<file path="src/rtl/twiddle_gen.sv">
// Per-lane twiddle generator for the 16-lane multiplier of the 512-point FFT.
// Quarter-wave cosine ROM with quadrant folding; fixed 2-cycle beat latency.
module twiddle_gen #(
    parameter int N     = 512,
    parameter int LANES = 16,
    parameter int TW_W  = 9
) (
    input  logic                   clk,
    input  logic                   rst,
    input  logic                   in_valid,
    input  logic                   in_sof,
    output logic signed [TW_W-1:0] twf_re_out [0:LANES-1],
    output logic signed [TW_W-1:0] twf_im_out [0:LANES-1],
    output logic                   twf_valid,
    output logic                   twf_sof,
    output logic                   twf_eof,
    output logic                   sync_err
);

    localparam int EW = $clog2(N);
    localparam int F  = N / LANES;
    localparam int CW = $clog2(F);
    localparam int MW = EW - 2;
    localparam int QN = N / 4;

    // round(128*cos(2*pi*m/512)) for m = 0..128, clipped to 127
    localparam logic [7:0] COS_ROM [0:128] = '{
        8'd127, 8'd127, 8'd127, 8'd127, 8'd127, 8'd127, 8'd127, 8'd127,
        8'd127, 8'd127, 8'd127, 8'd127, 8'd127, 8'd126, 8'd126, 8'd126,
        8'd126, 8'd125, 8'd125, 8'd125, 8'd124, 8'd124, 8'd123, 8'd123,
        8'd122, 8'd122, 8'd122, 8'd121, 8'd121, 8'd120, 8'd119, 8'd119,
        8'd118, 8'd118, 8'd117, 8'd116, 8'd116, 8'd115, 8'd114, 8'd114,
        8'd113, 8'd112, 8'd111, 8'd111, 8'd110, 8'd109, 8'd108, 8'd107,
        8'd106, 8'd106, 8'd105, 8'd104, 8'd103, 8'd102, 8'd101, 8'd100,
        8'd99,  8'd98,  8'd97,  8'd96,  8'd95,  8'd94,  8'd93,  8'd92,
        8'd91,  8'd89,  8'd88,  8'd87,  8'd86,  8'd85,  8'd84,  8'd82,
        8'd81,  8'd80,  8'd79,  8'd78,  8'd76,  8'd75,  8'd74,  8'd72,
        8'd71,  8'd70,  8'd68,  8'd67,  8'd66,  8'd64,  8'd63,  8'd62,
        8'd60,  8'd59,  8'd58,  8'd56,  8'd55,  8'd53,  8'd52,  8'd50,
        8'd49,  8'd48,  8'd46,  8'd45,  8'd43,  8'd42,  8'd40,  8'd39,
        8'd37,  8'd36,  8'd34,  8'd33,  8'd31,  8'd30,  8'd28,  8'd27,
        8'd25,  8'd23,  8'd22,  8'd20,  8'd19,  8'd17,  8'd16,  8'd14,
        8'd13,  8'd11,  8'd9,   8'd8,   8'd6,   8'd5,   8'd3,   8'd2,
        8'd0
    };

    logic [CW-1:0] cnt_q, cnt_d;
    logic          first_q, first_d;
    logic          sync_err_q, sync_err_d;
    logic [CW-1:0] c_sel;

    logic          s1_valid_q, s1_valid_d;
    logic          s1_sof_q, s1_sof_d;
    logic [CW-1:0] s1_c_q, s1_c_d;
    logic [EW-1:0] s1_e_q     [0:LANES-1];
    logic [EW-1:0] s1_e_d     [0:LANES-1];
    logic [MW:0]   s1_idx_b_q [0:LANES-1];
    logic [MW:0]   s1_idx_b_d [0:LANES-1];

    logic                   twf_valid_q, twf_valid_d;
    logic                   twf_sof_q, twf_sof_d;
    logic                   twf_eof_q, twf_eof_d;
    logic signed [TW_W-1:0] re_q [0:LANES-1];
    logic signed [TW_W-1:0] re_d [0:LANES-1];
    logic signed [TW_W-1:0] im_q [0:LANES-1];
    logic signed [TW_W-1:0] im_d [0:LANES-1];

    // first_q marks the first beat after reset, which must carry in_sof
    always_comb begin
        cnt_d      = cnt_q;
        first_d    = first_q;
        sync_err_d = sync_err_q;
        c_sel      = cnt_q;
        if (in_valid) begin
            first_d = 1'b0;
            if (in_sof) begin
                c_sel = '0;
                cnt_d = CW'(1);
                if (cnt_q != '0) sync_err_d = 1'b1;
            end else begin
                c_sel = cnt_q;
                cnt_d = cnt_q + CW'(1);
                if (first_q) sync_err_d = 1'b1;
            end
        end
    end

    always_comb begin
        s1_valid_d = in_valid;
        s1_sof_d   = s1_sof_q;
        s1_c_d     = s1_c_q;
        s1_e_d     = s1_e_q;
        s1_idx_b_d = s1_idx_b_q;
        if (in_valid) begin
            s1_sof_d = in_sof;
            s1_c_d   = c_sel;
            for (int i = 0; i < LANES; i++) begin
                s1_e_d[i]     = EW'(32'(c_sel) * i);
                s1_idx_b_d[i] = (MW+1)'(QN) - {1'b0, s1_e_d[i][MW-1:0]};
            end
        end
    end

    // q0..q3 fold: re = cos, im = -sin
    always_comb begin : stage2_comb
        logic signed [TW_W-1:0] pa;
        logic signed [TW_W-1:0] pb;
        pa          = '0;
        pb          = '0;
        re_d        = re_q;
        im_d        = im_q;
        twf_valid_d = s1_valid_q;
        twf_sof_d   = s1_valid_q & s1_sof_q;
        twf_eof_d   = s1_valid_q & (s1_c_q == CW'(F-1));
        if (s1_valid_q) begin
            for (int i = 0; i < LANES; i++) begin
                pa = signed'(TW_W'(COS_ROM[{1'b0, s1_e_q[i][MW-1:0]}]));
                pb = signed'(TW_W'(COS_ROM[s1_idx_b_q[i]]));
                case (s1_e_q[i][EW-1 -: 2])
                    2'd0: begin re_d[i] = pa;  im_d[i] = -pb; end
                    2'd1: begin re_d[i] = -pb; im_d[i] = -pa; end
                    2'd2: begin re_d[i] = -pa; im_d[i] = pb;  end
                    default: begin re_d[i] = pb; im_d[i] = pa; end
                endcase
            end
        end
    end

    always_ff @(posedge clk or posedge rst) begin
        if (rst) begin
            cnt_q       <= '0;
            first_q     <= 1'b1;
            sync_err_q  <= 1'b0;
            s1_valid_q  <= 1'b0;
            s1_sof_q    <= 1'b0;
            s1_c_q      <= '0;
            twf_valid_q <= 1'b0;
            twf_sof_q   <= 1'b0;
            twf_eof_q   <= 1'b0;
            for (int i = 0; i < LANES; i++) begin
                s1_e_q[i]     <= '0;
                s1_idx_b_q[i] <= '0;
                re_q[i]       <= '0;
                im_q[i]       <= '0;
            end
        end else begin
            cnt_q       <= cnt_d;
            first_q     <= first_d;
            sync_err_q  <= sync_err_d;
            s1_valid_q  <= s1_valid_d;
            s1_sof_q    <= s1_sof_d;
            s1_c_q      <= s1_c_d;
            s1_e_q      <= s1_e_d;
            s1_idx_b_q  <= s1_idx_b_d;
            twf_valid_q <= twf_valid_d;
            twf_sof_q   <= twf_sof_d;
            twf_eof_q   <= twf_eof_d;
            re_q        <= re_d;
            im_q        <= im_d;
        end
    end

    assign twf_re_out = re_q;
    assign twf_im_out = im_q;
    assign twf_valid  = twf_valid_q;
    assign twf_sof    = twf_sof_q;
    assign twf_eof    = twf_eof_q;
    assign sync_err   = sync_err_q;

endmodule

</file>
<file path="config.mk">
export PLATFORM = asap7
export DESIGN_NAME = twiddle_gen
export DESIGN_NICKNAME = d
export VERILOG_FILES = /design/src/rtl/twiddle_gen.sv
export SDC_FILE = /design/constraint.sdc
export NUM_CORES = 2
export LEC_CHECK = 0
export ABC_AREA = 1
export BUFFER_PORTS_ARGS = -buffer_cell BUFx3_ASAP7_75t_R
export CAP_MARGIN = 20
export CORE_UTILIZATION = 50
export CORNER = TC
export CTS_CLUSTER_SIZE = 8
export DETAILED_ROUTE_END_ITERATION = 10
export PLACE_DENSITY = 0.7
export SLEW_MARGIN = 20
export SYNTH_ARGS = -nofsm -noshare
export SYNTH_HDL_FRONTEND = slang
export SYNTH_SLANG_ARGS = --single-unit
export TNS_END_PERCENT = 20
</file>
<file path="constraint.sdc">
# times in ps, capacitances in fF
create_clock -name clk -period 2340 [get_ports clk]
set_clock_uncertainty 20 [all_clocks]
set_input_delay 351 -clock clk [delete_from_list [all_inputs] [get_ports clk]]
set_output_delay 351 -clock clk [all_outputs]
set_load 3 [all_outputs]
</file>
; ---- Word-level counts from Yosys, hierarchy flattened
; Memory sizes are Yosys's and may differ from the RTL's. A register that Yosys moved wholly into a read port is not among the register bits.
; Index checks and enable logic that the tools add are counted.
[word_totals]
register_bits = 471
mem_bits_ro = 63488
inputBits = 4
output_inout_bits = 292
word_cells = 321
memories = 31
[memory_table]
columns = name, words, word_bits, rd, rd_clocked_by_memory_dff, write_ports, line
row1 = (no name shown), 256, 8, 1, 0, 0, 118  ; pb = signed'(TW_W'(COS_ROM[s1_idx_b_q[i]]));
row2 = (no name shown), 256, 8, 1, 0, 0, 117  ; pa = signed'(TW_W'(COS_ROM[{1'b0, s1_e_q[i][MW-1:0]}]));
row3 = (no name shown), 256, 8, 1, 0, 0, 118
row4 = (no name shown), 256, 8, 1, 0, 0, 117
row5 = (no name shown), 256, 8, 1, 0, 0, 118
row6 = (no name shown), 256, 8, 1, 0, 0, 117
row7 = 25 more memories, --, --, --, --, --, --
[op_classes]
add_sub_neg = 43
mul = 11
n_lt_le_gt_ge = 27
eq_ne = 16
mux = 82
bitwise_logic = 33
reduce_logical = 14
[ops]
columns = operator, count
row1 = 2-to-1 mux 8 bit, 54
row2 = case mux 9 bit (3 select lines), 14
row3 = ">= comparator 9 bit, second input constant", 27
row4 = negation 8 -> 9 bit, 27
row5 = inverter 8 -> 9 bit, 16
row6 = case mux 9 bit (2 select lines), 8
row7 = inverter 7 -> 9 bit, 13
row8 = "subtractor 8 x 7 -> 8 bit, first input constant", 13
row9 = "multiplier 5 x 4 -> 9 bit, second input constant", 4
row10 = "multiplier 5 x 3 -> 8 bit, second input constant", 4
row11 = zero test 2 bit, 11
row12 = "multiplier 5 x 2 -> 7 bit, second input constant", 3
row13 = 2-to-1 mux 5 bit, 3
row14 = "== test 2 x 1 -> 1 bit, second input constant", 7
row15 = "== test 2 bit, second input constant", 7
row16 = inverter 5 -> 9 bit, 1
row17 = inverter 6 -> 9 bit, 1
row18 = "subtractor 8 x 5 -> 8 bit, first input constant", 1
row19 = "subtractor 8 x 6 -> 8 bit, first input constant", 1
row20 = "adder 5 x 1 -> 5 bit, second input constant", 1
row21 = "== test 5 bit, second input constant", 1
row22 = nonzero test 5 bit, 1
row23 = 2-to-1 mux 1 bit, 3
row24 = AND reduction 3 bit, 1
row25 = 3 further kinds, 4

; ---- Longest topological paths before layout
[logic_depth]
word_depth = 6
ltp_mapped = 17

; ---- Worst setup path after synthesis
; No wires, ideal clock.
[synth_timing]
kind = input port to flip-flop
start = input port in_valid
end = register s1_e_q[41] (netlist bit)
setup_ps = 20.0
arrival_ps = 777.9
t_required_ps = 2300.0
path_slack_ps = 1522.1
stages = 12
path_buffers = 1
cell_sequence = BUFx3 AND2x4 NOR2x1 XOR2x2 XOR2x2 FAx1 XOR2x2 XOR2x2 FAx1 FAx1 NOR2x1 AO21x1
[synth_via]
elab_chain_cells = 2
[synth_lines]
columns = element, line
row1 = from (decl), 10  ; input logic in_valid,
row2 = 2-to-1 mux 5 bit, 74  ; if (in_valid) begin
row3 = multiplier 5 x 4 -> 9 bit, 98  ; s1_e_d[i] = EW'(32'(c_sel) * i);
row4 = "to (signal, indexed assignment)", 141  ; s1_e_q[i] <= '0;
row5 = to (signal assigned), 153  ; s1_e_q <= s1_e_d;
row6 = to (decl), 55  ; logic [EW-1:0] s1_e_q [0:LANES-1];
; Several ways; a longest one is shown, not always the timed one.
; A chain may end at the register's enable or synchronous reset.

; ---- Worst setup path after layout
; Ends and elaborated chain as after synthesis.

==> run_results.csv <==
group,metric,value,unit
outcome,outcome,"finished, final reports clean",
worst_setup_path,end_kind,"register",
route,post_drt_wl_per_cell,2.899,microns
timing,finalSetupViolations,0,
worst_setup_path,path_class,"primary input to register",
run,cap_viol_max_count,0,
placed_design,hpwl,11.17,mm
route,ant_nets,0,
power,vdd_ir_drop_max,0.9961,mV
global_routing,m2_usage,36.70,%
layout,drive_above_1_share,21.55,%
worst_setup_path,max_stage_delay,74,ps
worst_setup_path,crit_top_cell,"XOR2x2",
clocking,clock_latency,101,ps
layout,syn2layout_area_growth,8.046,%
synthesis,yosys.area.top_type,"DFFASRHQNx1",
clocking,cts.repair.resized,0,
layout,fillers,5544,
floorplanning,fp.dieW,33.63,microns
timing,rsz0062_at_grt,"false",
route,first_pass_iters,5,
clocking,cts_tree,"built",
worst_setup_path,crit_chain,"BUFx3, AND2x4, NOR2x1, XOR2x2, XOR2x2, FAx1, XOR2x2, XOR2x2, FAx1, FAx1, NOR2x1, AO21x1",
floorplanning,rows,116,
worst_setup_path,rr_worst_depth,15,
timing,hold_viol,0,
layout,multi_input_area,326.2,sq um
synthesis,yosys_most_used_dff,"DFFASRHQNx1",
global_routing,top_usage_layer,"M2",
clocking,ctsRootBufferMaster,"BUFx8",
placed_design,placed_area,525.4,sq um
hold_path,hold_path_depth,1,
clocking,numCtsBuffers,45,
clocking,h-tree-depth,2,
layout,fin_cells,5061,
synthesis,ys_ff_latch,315,
timing,tns,0,ps
global_routing,grt_remaining_overflow,0,
clocking,postCtsSetupRepairBufs,0,
synthesis,synth_area,500.2,sq um
layout,register_area,119.4,sq um
layout,nets,4781,
synthesis,synth_top_cells_by_area,"DFFASRHQNx1, AO21x1, AOI21x1",
placed_design,dpl_worst_slack,1411,ps
synthesis,synth.distinct_cells,50,
route,first_iter_violations,1144,
clocking,max-clock-path-buffers,3,
synthesis,synth_top_area_share,23.87,%
global_routing,grt_pass1_wl,21.43,mm
floorplanning,start_util,50.55,%
synthesis,syn_inst,4396,
clocking,clk_pin_slew,10,ps
global_routing,grtUsageTotal,15.16,%
clocking,cts.sinks,315,
timing,max_freq,1202,MHz
worst_setup_path,critical_path_required,2394,ps
worst_setup_path,cp.arrival,886,ps
floorplanning,core_area,989.4,sq um
worst_setup_path,worstSetupStartpointType,"primary input",
layout,n_antenna_cell,0,
route,routed_wirelength,14.67,mm
route,viasPerCell,8.302,
floorplanning,ios,296,
worst_setup_path,crit_slowest_cell,"FAx1",
route,vias,42014,
timing,fin_crit,832.1,ps
power,p_per_area,2146,nW/um^2
timing,finalWorstSetupSlack,1508,ps
layout,final_core_util,54.62,%
global_routing,grt_pass1_vias,35661,
timing,slew_violations,0,
layout,fin_area,540.4,sq um
worst_setup_path,worst-path-max-fanout,46,
layout,final_cell_mix,"INVx1, AO21x1, NOR2x1, NAND2x1, AOI21x1",
timing,fin_crit_sh,35.56,%
synthesis,yosysWarnings,1,
route,route.detailed.drc,0,
floorplanning,die_area,1131,sq um
placed_design,port_buffers,279,
floorplanning,fp.dieH,33.63,microns
global_routing,grt_max_degree,126,
global_routing,use_m3,28.56,%
power,p_leak,404.2,nW
synthesis,avgSynthCellArea,0.1138,sq um
synthesis,yosysSeqAreaShare,23.87,%
clocking,cts_hold_buf,0,
timing,worstMarginPinSlew,265.8,ps
layout,final_common_cell,"INVx1",
placed_design,place_congestion,0.6685,
global_routing,grt_use_m4,6.832,%
hold_path,min_path_type,"register to register",
timing,maxSlewHeadroom,16.93,%
synthesis,ys_async_sr_fraction,100.0,%
placed_design,place_inst,5011,
==> routing by layer <==
metal	routed length, microns	vias to the layer above
M7	0	-
M6	9	0
M5	359	14
M4	2588	418
M3	6635	3676
M2	5078	22918
M1	-	14988
==> power breakdown <==
| part | internal [mW] | total (mW) | switching [mW] | leakage [nW] |
|---|---|---|---|---|
| sequential | 0.192 | 0.231 | 0.0384 | 55.6 |
| combinational | 0.283 | 0.730 | 0.447 | 326 |
| clock | 0.125 | 0.199 | 0.0741 | 22.6 |
==> critical path, delay by kind of cell <==
kind | cells | cell delay, ps
AND/OR/NAND/NOR | 3 | 100
AO/OA/AOI/OAI | 1 | 21
adder cells (fa/ha/maj) | 3 | 175
XOR/XNOR | 4 | 171
buffers and inverters | 1 | 58
==> state kept, by name, summed over array words and instances, names as in the netlist <==
name and cells:
twf_re_out 112, twf_sof 1, first_q 1, s1_e_q 40, twf_eof 1, sync_err 1
twf_valid 1, twf_im_out 118, s1_sof_q 1, cnt_q 5, s1_idx_b_q 33, s1_valid_q 1
==> cell type report <==
| cell class | count | share of cell area [%] |
|---|---|---|
| Timing Repair Buffer | 319 | 5.272 |
| Sequential cell | 315 | 22.10 |
| Multi-Input combinational cell | 3109 | 60.36 |
| Tie cell | 331 | 2.679 |
| Clock inverter | 4 | 0.1511 |
| Inverter | 647 | 5.331 |
| Clock buffer | 45 | 2.536 |
| Tap cell | 291 | 1.570 |
==> Yosys cell counts (all sizes together), types with 22 or more instances <==
master,number
AOI21,327
AO221,85
NAND3,57
DFFASRHQN,315
OR3,69
NOR2,445
AO22,47
OA21,209
AO21,490
AND2,220
INV,647
OAI22,28
OAI21,259
NAND2,434
AND3,112
XOR2,77
OA211,52
XNOR2,22
BUF,323
AOI22,47
AO32,41
==> through the flow <==
| stage | power, mW | hold WS (ps) |
|---|---|---|
| after global routing | 1.197 | 35.75 |
| final | 1.160 | 34.61 |
| after global placement | 0.9496 | 33.80 |
| after CTS | 1.152 | 33.91 |
| after floorplan | 0.8266 | 32.07 |
| after detailed placement | 0.9526 | 34.19 |
==> path summary, 6_finish.rpt <==
path                       slack, ps                        start                     endpoint
min reg2reg                       35  twf_re_out[131]$_DFFE_PP0P_  twf_re_out[131]$_DFFE_PP0P_
max                             1508                     in_valid       s1_e_q[41]$_DFFE_PP0P_
max in group asynchronous       1680                          rst  twf_im_out[111]$_DFFE_PP0P_
min in group asynchronous        253                          rst  twf_im_out[121]$_DFFE_PP0P_
min                               35  twf_re_out[131]$_DFFE_PP0P_  twf_re_out[131]$_DFFE_PP0P_
max reg2reg                     1627  s1_idx_b_q[113]$_DFFE_PP0P_   twf_re_out[22]$_DFFE_PP0P_
==> cell families after synthesis <==
kind of cell	after synthesis	share of synthesized area, %
other cells	2	0.01749
compound gates	1618	35.79
buf+inv	970	10.89
simple gates	1381	25.82
xor+xnor	99	3.186
fa+ha+maj	11	0.4198
flops	315	23.87
Power figures use the tool's default switching activity.
